===== config.mk =====
export PLATFORM = asap7
export DESIGN_NAME = pipe_skid_reg
export DESIGN_NICKNAME = d
export VERILOG_FILES = /design/src/rtl/pipe_skid_reg.sv
export SDC_FILE = /design/constraint.sdc
export NUM_CORES = 1
export LEC_CHECK = 0
export BUFFER_PORTS_ARGS = -buffer_cell BUFx2_ASAP7_75t_R
export CAP_MARGIN = 15
export CORE_MARGIN = 1.5
export CORE_UTILIZATION = 50
export CORNER = BC
export DETAILED_ROUTE_END_ITERATION = 7
export HOLD_SLACK_MARGIN = 8.0
export PLACE_DENSITY = 0.74
export SYNTH_ARGS = -nofsm -noshare
export SYNTH_HDL_FRONTEND = slang
export SYNTH_SLANG_ARGS = --single-unit

===== constraint.sdc =====
# times in ps, capacitances in fF
create_clock -name clock -period 230 [get_ports clock]
set_input_delay 11.5 -clock clock [delete_from_list [all_inputs] [get_ports clock]]
set_output_delay 11.5 -clock clock [all_outputs]
set_load 2 [all_outputs]

===== src/rtl/pipe_skid_reg.sv =====
// rtl/pipe_skid_reg.sv - pipeline stage register with optional two-entry skid buffer
// A bubble (out_valid=0) always presents all-zero data and control.
module pipe_skid_reg #(
  parameter int DATA_W = 48,
  parameter int CTRL_W = 32,
  parameter int SKID   = 1
) (
  input  logic              clock,
  input  logic              nreset,
  input  logic              flush,
  input  logic              in_valid,
  output logic              in_ready,
  input  logic [DATA_W-1:0] in_data,
  input  logic [CTRL_W-1:0] in_ctrl,
  output logic              out_valid,
  input  logic              out_ready,
  output logic [DATA_W-1:0] out_data,
  output logic [CTRL_W-1:0] out_ctrl,
  output logic [1:0]        occupancy
);

  localparam bit HAS_SKID = (SKID != 0);

  typedef enum logic [1:0] {
    S_EMPTY = 2'd0,
    S_ONE   = 2'd1,
    S_TWO   = 2'd2
  } state_t;

  state_t            r_state;
  logic [DATA_W-1:0] r_main_data;
  logic [CTRL_W-1:0] r_main_ctrl;
  logic [DATA_W-1:0] r_skid_data;
  logic [CTRL_W-1:0] r_skid_ctrl;

  logic w_out_valid;
  logic w_in_ready;
  logic w_accept;
  logic w_drain;

  assign w_out_valid = (r_state != S_EMPTY);

  // With a skid entry, in_ready depends on state only, breaking the ready chain.
  assign w_in_ready = HAS_SKID ? (r_state != S_TWO) : (~w_out_valid | out_ready);

  assign w_accept = in_valid & w_in_ready;
  assign w_drain  = w_out_valid & out_ready;

  always_ff @(posedge clock) begin
    if (!nreset || flush) begin
      r_state     <= S_EMPTY;
      r_main_data <= '0;
      r_main_ctrl <= '0;
      r_skid_data <= '0;
      r_skid_ctrl <= '0;
    end else begin
      case (r_state)
        S_EMPTY: begin
          if (w_accept) begin
            r_state     <= S_ONE;
            r_main_data <= in_data;
            r_main_ctrl <= in_ctrl;
          end
        end
        S_ONE: begin
          if (w_accept && w_drain) begin
            r_main_data <= in_data;
            r_main_ctrl <= in_ctrl;
          end else if (w_accept) begin
            if (HAS_SKID) begin
              r_state     <= S_TWO;
              r_skid_data <= in_data;
              r_skid_ctrl <= in_ctrl;
            end
          end else if (w_drain) begin
            r_state <= S_EMPTY;
          end
        end
        S_TWO: begin
          if (w_drain) begin
            r_state     <= S_ONE;
            r_main_data <= r_skid_data;
            r_main_ctrl <= r_skid_ctrl;
          end
        end
        default: r_state <= S_EMPTY;
      endcase
    end
  end

  assign in_ready  = w_in_ready;
  assign out_valid = w_out_valid;
  assign out_data  = w_out_valid ? r_main_data : '0;
  assign out_ctrl  = w_out_valid ? r_main_ctrl : '0;
  assign occupancy = r_state;

endmodule


**After elaboration in Yosys (flattened, before gate mapping)**

Cells that the tools add are included.

- Register bits: 162
- Input port bits: 85

- Equality and inequality tests: 8
- Muxes and demuxes: 16
- Bitwise gates (word level): 3
- Reduce and logical (&&, ||, !) cells: 9

Operators by type and width:

| kind | count |
|---|---|
| 48-bit 2-to-1 mux | 4 |
| 48-bit case mux with 3 select lines | 1 |
| 32-bit 2-to-1 mux | 4 |
| 32-bit case mux with 3 select lines | 1 |
| 2-bit 2-to-1 mux | 5 |
| 2-bit != test (second input constant) | 5 |
| 4-bit AND reduction | 2 |
| 2-bit case mux with 3 select lines | 1 |
| 3-bit != test (second input constant) | 1 |
| 3-bit AND reduction | 1 |
| 3-bit nonzero test | 1 |
| 1-bit bitwise AND | 2 |
| 2-bit by 1-bit equality test with 1-bit output (second input constant) | 1 |
| 2-bit equality test (second input constant) | 1 |
| 2-bit logical NOT | 1 |
| 2-bit nonzero test | 1 |
| 1-bit logical AND | 1 |
| 1-bit logical NOT | 1 |
| 1-bit logical OR | 1 |
| 1-bit inverter | 1 |

**Logic depth before layout (Yosys ltp)**

Gate-level depths: netlist (run 1).

- Word-level depth: 6
- Depth in mapped cells: 7
- Gate-level depth less buffers: 4

**Least setup slack after synthesis (run 1)**

Ideal clock, no wire load.

- Path type: flip-flop to flip-flop
- Start point: register r_state[1], in the netlist occupancy[1]
- End point: register r_skid_data[39]
- Library setup time: 15.2 ps
- Data arrival time: 170.3 ps
- Required time: 214.8 ps
- Path slack: 44.5 ps
- Cell stages (with the launch flop): 8
- Buffers on the path: 3
- Cells stage by stage: DFFHQNx1 NAND2x1 OR3x1 BUFx2 BUFx2 BUFx3 NAND2x1 OA211x2

- Cells in the longest elaborated chain, start to end: 5

Ends and longest elaborated chain:

| item | line | source |
|---|---|---|
| from (decl) | 30 | `state_t r_state;` |
| from (signal assigned) | 51 | `r_state <= S_EMPTY;` |
| from (signal assigned) | 60 | `r_state <= S_ONE;` |
| from (signal assigned) | 71 | `r_state <= S_TWO;` |
| 2-bit != test / 2-bit nonzero test (equally long branches) | 44, 41 |  |
| 1-bit bitwise AND (on tied branches) | 46, 47 |  |
| 1-bit logical AND | 66 | `if (w_accept && w_drain) begin` |
| 1-bit inverter (no line) | -- |  |
| 3-bit AND reduction (no line) (*) | -- |  |
| to (signal assigned) | 72 | `r_skid_data <= in_data;` |
| to (decl) | 33 | `logic [DATA_W-1:0] r_skid_data;` |

Mark *: on every way between the ends. The rest lies on a longest branch, timed or not.
A chain may end at the register's enable or synchronous reset.

**Worst setup path in the final report (run 1)**

- Start point: register r_state[1], in the netlist occupancy[1]
- End point: register r_main_data[34]

- Cells in the longest elaborated chain, start to end: 5

Ends and longest elaborated chain:

| item | line | source |
|---|---|---|
| 2-bit != test / 2-bit nonzero test (equally long branches) | 44, 41 |  |
| 1-bit bitwise AND (on tied branches) | 46, 47 |  |
| 1-bit logical AND | 66 |  |
| 2-bit != test (no line) | -- |  |
| 4-bit AND reduction (no line) | -- |  |
| to (signal assigned) | 61 | `r_main_data <= in_data;` |
| to (signal assigned) | 67 | `r_main_data <= in_data;` |
| to (signal assigned) | 82 | `r_main_data <= r_skid_data;` |
| to (decl) | 31 | `logic [DATA_W-1:0] r_main_data;` |

Parallel ways exist; a longest one is shown, timed or not.

==> results of run 1 <==
sequential cells by signal, indices dropped and copies added, names as in the netlist:
register,cells
r_main_data,48
r_skid_data,48
r_main_ctrl,32
r_skid_ctrl,32
occupancy,2
where the power goes:
part / leakage (uW) / switching (uW) / total (uW) / internal [uW]
sequential: 0.0267 / 21.8 / 1120 / 1100
combinational: 0.0676 / 164 / 377 / 213
clock: 0.00673 / 462 / 1270 / 805
per-stage QoR:
| step | power (uW) | cell area [um^2] | hold WS [ps] | setup WS, ps | cells |
|---|---|---|---|---|---|
| after detailed placement | 1430 | 127 | 35.3 | 23.1 | 1135 |
| after global placement | 1420 | 127 | 35.0 | 27.4 | 1135 |
| after floorplan | 1360 | 114 | 15.9 | 44.5 | 911 |
| after global routing | 2820 | 158 | 11.0 | 1.56 | 1499 |
| after CTS | 2730 | 151 | -29.0 | 0.314 | 1402 |
| final | 2760 | 158 | 12.3 | 4.19 | 1499 |
layout by cell type, fill, tap and decap left out, types with 17 or more instances in the layout:
cell	netlist	final
BUFx2	74	499
OA211x2	161	161
DFFHQNx1	162	161
NOR2x1	160	160
INVx1	85	84
NAND2x1	83	82
AO21x1	81	81
OA21x2	81	81
BUFx6f	3	17
BUFx3	11	17
routing by layer:
| layer | GRT usage (%) | vias to the layer above |
|---|---|---|
| M1 | - | 3991 |
| M2 | 22.0 | 5235 |
| M3 | 19.3 | 620 |
| M4 | 2.62 | 115 |
| M5 | 3.04 | 0 |
| M6 | 0 | 0 |
| M7 | 0 | - |
cells by family after synthesis:
logic type | after synthesis | synth area share, %
buf+inv | 173 | 9.21
flops | 162 | 41.4
simple gates | 250 | 19.2
compound gates | 326 | 30.2
worst reg2reg max path: stages (launching register included):
cell and delay (ps):
DFFHQNx1 50, OA211x2 36, AO21x2 26, BUFx6f 26, OA211x2 66, OA21x2 18
cell type report:
| class | count | area share [%] |
|---|---|---|
| clock inverters | 6 | 0.562 |
| clock buffers | 26 | 3.98 |
| multi-input cells | 576 | 35.7 |
| inverters | 85 | 2.36 |
| flip-flops and latches | 162 | 29.8 |
| well taps | 110 | 2.03 |
| repair buffers | 534 | 25.6 |
final timing paths:
path | endpoint | slack (ps) | cells after the start
max | r_main_data[34]$_SDFFE_PP0P_ | 4 | 5
min | r_main_data[38]$_SDFFE_PP0P_ | 12 | 4
max reg2reg | r_main_data[34]$_SDFFE_PP0P_ | 4 | 5
min reg2reg | r_main_data[3]$_SDFFE_PP0P_ | 55 | 2
timing repair:
item                                    4_1_cts  5_1_grt
endpoints found under the setup margin       72        3
setup buffers                                 0        2
resized for setup                             1        3
hold buffers                                235       95
pin swaps                                     0        1
endpoints found under the hold margin       162      112
==> flow_summary.toml, run 1 <==
[run_status]
status = "finished clean"

[sta]
skew_ps = 3.68
hold_viol = 0
relSlewSlack_pct = 67.7
rsz0062_at_grt = "no"
max_slew.worst_pin.slew_ps = 104
period_minus_slack_ps = 226
fin_crit_sh_pct = 98.2
slew_violations = 0
setup_tns_ps = 0
fmax_mhz = 4430
setup_violations = 0

[synthesis]
synthTopCellsByCount = "162 x DFFHQNx1, 161 x OA211x2, 160 x NOR2x1"
synth_nets = 996
yosysMostFrequentCell = "DFFHQNx1"
yosysTopAreaCell = "DFFHQNx1"
synthTopCellsByArea = "DFFHQNx1 41%, OA211x2 16%, NOR2x1 12%, OA21x2 7.2%, NAND2x1 6.4%"
ys_seq_area_share_pct = 41.4
synth-seq-cells = 162
async_reset_ff_share_pct = 0
ys.flop_type = "DFFHQNx1"
yosys_warnings = 1
yosysTopAreaCellShare_pct = 41.4
syn_area_um2 = 114
syn-mean-instance-area_um2 = 0.125
synthCells = 911
synth_cell_type_count = 15

[routing]
first_iter_violations = 181
wl_um = 2790
drt-vias-per-instance = 6.65
wl_m3_um = 1370
wl_per_cell_um = 1.86
route.vias.total = 9961
firstDrtPassIters = 4
route.top_layer_used = "M5"
drc = 0
drt-m2-wl_um = 1060
ant_nets = 0
wl_m4_um = 245

[cells_and_area]
drive_above_1_share_pct = 58.8
nets = 1461
antennaDiodeCount = 0
register_area_um2 = 47.3
syn_to_final_growth_pct = 38.8
n_fill_cell = 1083
multi_input_area_um2 = 56.5
utilization_pct = 70.8

[worst_setup_path]
crit_type = "flop to flop"
worstPathArrival_ps = 283
crit_buf_inv = 1
cp_top_family = "compound AO/OA/AOI/OAI gates"
crit_start = "occupancy[1]$_SDFFE_PP0P_"
cp_max_fo = 45
max_stage_delay_ps = 50
critPathLaunchType = "flop"
reg2reg_from = "occupancy[1]$_SDFFE_PP0P_"
crit_chain = "OA211x2 -> AO21x2 -> BUFx6f -> OA211x2 -> OA21x2"
crit_path_end_kind = "flop"
cpMostUsedCell = "OA211x2"
required_ps = 287
cp_slowest_cell = "DFFHQNx1"

[clock_network]
cts.reportedPaths.clkPinSlew_ps = 14
root_buffer = "BUFx4"
clock_path_buffers = 2
clock-sinks = 162
cts_tree = "done"
htree_num_levels = 4
clk_latency_ps = 63
cts-buffers-inserted = 17

[floorplanning]
initial_core_util_pct = 51.0
core_region_area_um2 = 224
row_count = 55
num_io_pins = 169
die_area_um2 = 328
fp.dieW_um = 18.1
die_y_um = 18.1

[power_and_ir_drop]
p_leak_uw = 0.101
ir_drop_uv = 6600
power_density_nw_per_um2 = 17400

[global_route]
grt_pass1_wl_um = 4180
grt_max_degree = 48
grt.overflow.total = 0
grt_pass1_vias = 8843
grtUsageTotal_pct = 9.64

[flow_run]
drv_cap = 0

[placed_design]
gp_congestion = 0.531
io_buffers = 168
place_hpwl_um = 1610

[min_path]
min-delay-start = "flush"
hold_path.class = "input pin to flop"
Power figures use the tool's default switching activity.
==> run 2: changes to the inputs <==
--- a/config.mk
+++ b/config.mk
@@ -5,6 +5,7 @@
 export SDC_FILE = /design/constraint.sdc
 export NUM_CORES = 1
 export LEC_CHECK = 0
+export ABC_AREA = 1
 export BUFFER_PORTS_ARGS = -buffer_cell BUFx2_ASAP7_75t_R
 export CAP_MARGIN = 15
 export CORE_MARGIN = 1.5
@@ -12,7 +13,7 @@
 export CORNER = BC
 export DETAILED_ROUTE_END_ITERATION = 7
 export HOLD_SLACK_MARGIN = 8.0
-export PLACE_DENSITY = 0.74
+export PLACE_DENSITY = 0.73
 export SYNTH_ARGS = -nofsm -noshare
 export SYNTH_HDL_FRONTEND = slang
 export SYNTH_SLANG_ARGS = --single-unit
==> flow_summary.toml, run 2 <==
[global_route]
grtUsageTotal_pct = 9.55
grt_max_degree = 82
grt.overflow.total = 0
grt_pass1_wl_um = 4900
grt_pass1_vias = 10200

[synthesis]
synth_cell_type_count = 19
async_reset_ff_share_pct = 0
syn_area_um2 = 138
ys.flop_type = "DFFHQNx1"
ys_seq_area_share_pct = 34.1
synth-seq-cells = 162
yosysTopAreaCell = "DFFHQNx1"
yosysTopAreaCellShare_pct = 34.1
yosys_warnings = 1
syn-mean-instance-area_um2 = 0.139
synth_nets = 1084
synthCells = 999
synthTopCellsByArea = "DFFHQNx1 34%, AOI21x1 14%, OAI21x1 14%, NAND3x1 9.4%, NAND2x2 8.6%"
synthTopCellsByCount = "162 x AOI21x1, 162 x DFFHQNx1, 161 x OAI21x1"

[floorplanning]
initial_core_util_pct = 50.7
row_count = 61
fp.dieW_um = 19.6
die_y_um = 19.6
die_area_um2 = 386
num_io_pins = 169
core_region_area_um2 = 273

[run_status]
violations = "setup timing"
status = "finished with violations"

[cells_and_area]
reg_top3 = "r_main_data: 48 flops, r_skid_data: 48 flops"
most-common-layout-cells = "495 x BUFx2, 162 x AOI21x1, 161 x OAI21x1, 160 x DFFHQNx1, 85 x NAND2x2"
drive_above_1_share_pct = 52.6
instances_no_fill = 1617
n_fill_cell = 1315
register_area_um2 = 47.3
syn_to_final_growth_pct = 34.3
multi_input_area_um2 = 80.2
nets = 1567
final_common_cell = "BUFx2"
antennaDiodeCount = 0

[clock_network]
root_buffer = "BUFx4"
clk_latency_ps = 64
cts-buffers-inserted = 17
cts.reportedPaths.clkPinSlew_ps = 16
clock-sinks = 162
clock_path_buffers = 2
htree_num_levels = 4
cts_tree = "done"

[power_and_ir_drop]
power_density_nw_per_um2 = 14600
totalPowerFinal_uw = 2710
p_leak_uw = 0.117
ir_drop_uv = 6150

[sta]
slew_violations = 0
fin_crit_sh_pct = 103
rsz0062_at_grt = "yes"
setup_violations = 2
setup_ws_ps = -7.88
period_minus_slack_ps = 238
relSlewSlack_pct = 41.2
skew_ps = 5.75
fmax_mhz = 4200
max_slew.worst_pin.slew_ps = 188
hold_viol = 0

[worst_setup_path]
critPathLaunchType = "flop"
crit_start = "occupancy[0]$_SDFFE_PP0P_"
max_stage_delay_ps = 47
cp_slowest_cell = "DFFHQNx2"
crit_type = "flop to output port"
crit_path_end = "occupancy[0]"
reg2reg_from = "occupancy[1]$_SDFFE_PP0P_"
cp.depth = 4
crit_path_end_kind = "output port"
crit_buf_inv = 4
worstReg2RegEnd = "r_main_data[17]$_SDFFE_PP0P_"
required_ps = 219
worstPathArrival_ps = 226
r2r_cells = 6
crit_chain = "BUFx6f -> INVx5 -> BUFx16f -> BUFx2"
reg2reg_slack_ps = 4
cp_top_family = "buffers and inverters"
cp_max_fo = 81

[routing]
wl_per_cell_um = 1.95
first_iter_violations = 262
route.vias.total = 10700
firstDrtPassIters = 5
ant_nets = 0
wl_um = 3150
drt-vias-per-instance = 6.61
drc = 0

[placed_design]
io_buffers = 168
gp_congestion = 0.520
place_hpwl_um = 1850
dp_cells = 1230

[min_path]
hold_path.class = "input pin to flop"
min-delay-start = "in_data[10]"

[flow_run]
drv_cap = 0
==> run 2: changes by cell type after synthesis, sizes merged, moves of 2 or more <==
cell	previous run	this run
AOI21	0	162
OA211	161	0
OAI21	2	161
AO21	82	0
NAND3	0	81
NOR2	160	83
BUF	88	95
AND2	4	2
NAND2	83	85
OR3	2	0
==> run 2: through the flow <==
stage	setup TNS (ps)	instance area, um^2	worst slack, ps	hold WS [ps]	utilization, %
after global placement	0	151	27.0	30.5	55.2
after detailed placement	0	151	26.2	30.6	55.2
after floorplan	0	138	45.8	17.1	-
after CTS	-0.119	178	-0.116	-26.1	65.2
after global routing	-191	186	-7.38	8.28	68.1
final	-8.13	186	-7.88	9.19	68.1
==> run 2: cells by family (layout without fill, tap and decap cells) <==
family / Yosys count / count (layout) / share of synthesized area, %
AOI/OAI and AO/OA: 403 / 403 / 33.1
and+or+nand+nor: 252 / 252 / 23.6
buffers and inverters: 181 / 677 / 9.03
DFF: 162 / 162 / 34.1
adders and majority gates: 1 / 1 / 0.0948
==> run 2: worst min path at each step <==
stage,endpoint,slack (ps),depth (start not counted)
final,r_skid_data[10]$_SDFFE_PP0P_,9,6
after detailed placement,r_skid_data[24]$_SDFFE_PP0P_,31,2
after global routing,r_skid_ctrl[4]$_SDFFE_PP0P_,8,6
after global placement,r_skid_data[27]$_SDFFE_PP0P_,30,2
after floorplan,r_skid_data[38]$_SDFFE_PP0P_,17,1
after CTS,occupancy[1]$_SDFFE_PP0P_,-26,3
==> run 2: layout make-up <==
cell class	count	share of cell area (%)
clock buffer	26	2.86
clock inverter	6	0.541
inverter	86	2.09
multi-input combinational	656	43.2
sequential	162	25.4
tap	122	1.91
timing repair buffer	559	24.0
==> run 2: routing by layer <==
layer / routed length [um] / global-route usage (%) / part of all wire, % / up-vias
M7: 0 / 0 / 0 / -
M6: 0 / 0 / 0 / 0
M5: 103 / 2.23 / 3.3 / 0
M4: 249 / 2.85 / 7.9 / 110
M3: 1600 / 19.5 / 51 / 518
M2: 1190 / 21.8 / 38 / 5787
M1: - / - / - / 4277
==> run 2: worst min-delay path, delay by kind of cell <==
kind                   cells  cell delay, ps
AOI/OAI and AO/OA          1              16
buffers and inverters      5              59
==> run 2: power by group <==
group	internal [uW]	leakage (uW)	total, uW	switching [uW]
combinational	211	0.0850	484	273
clock	664	0.00553	1110	450
sequential	1090	0.0268	1110	20.3
total	1970	0.117	2710	743
==> run 2: what timing repair did <==
action	CTS	global route
setup endpoints to repair	83	50
hold buffers	258	84
pin swaps	0	13
hold endpoints to repair	162	155
gates cloned	2	1
setup buffers	6	4
gates resized for setup	26	33
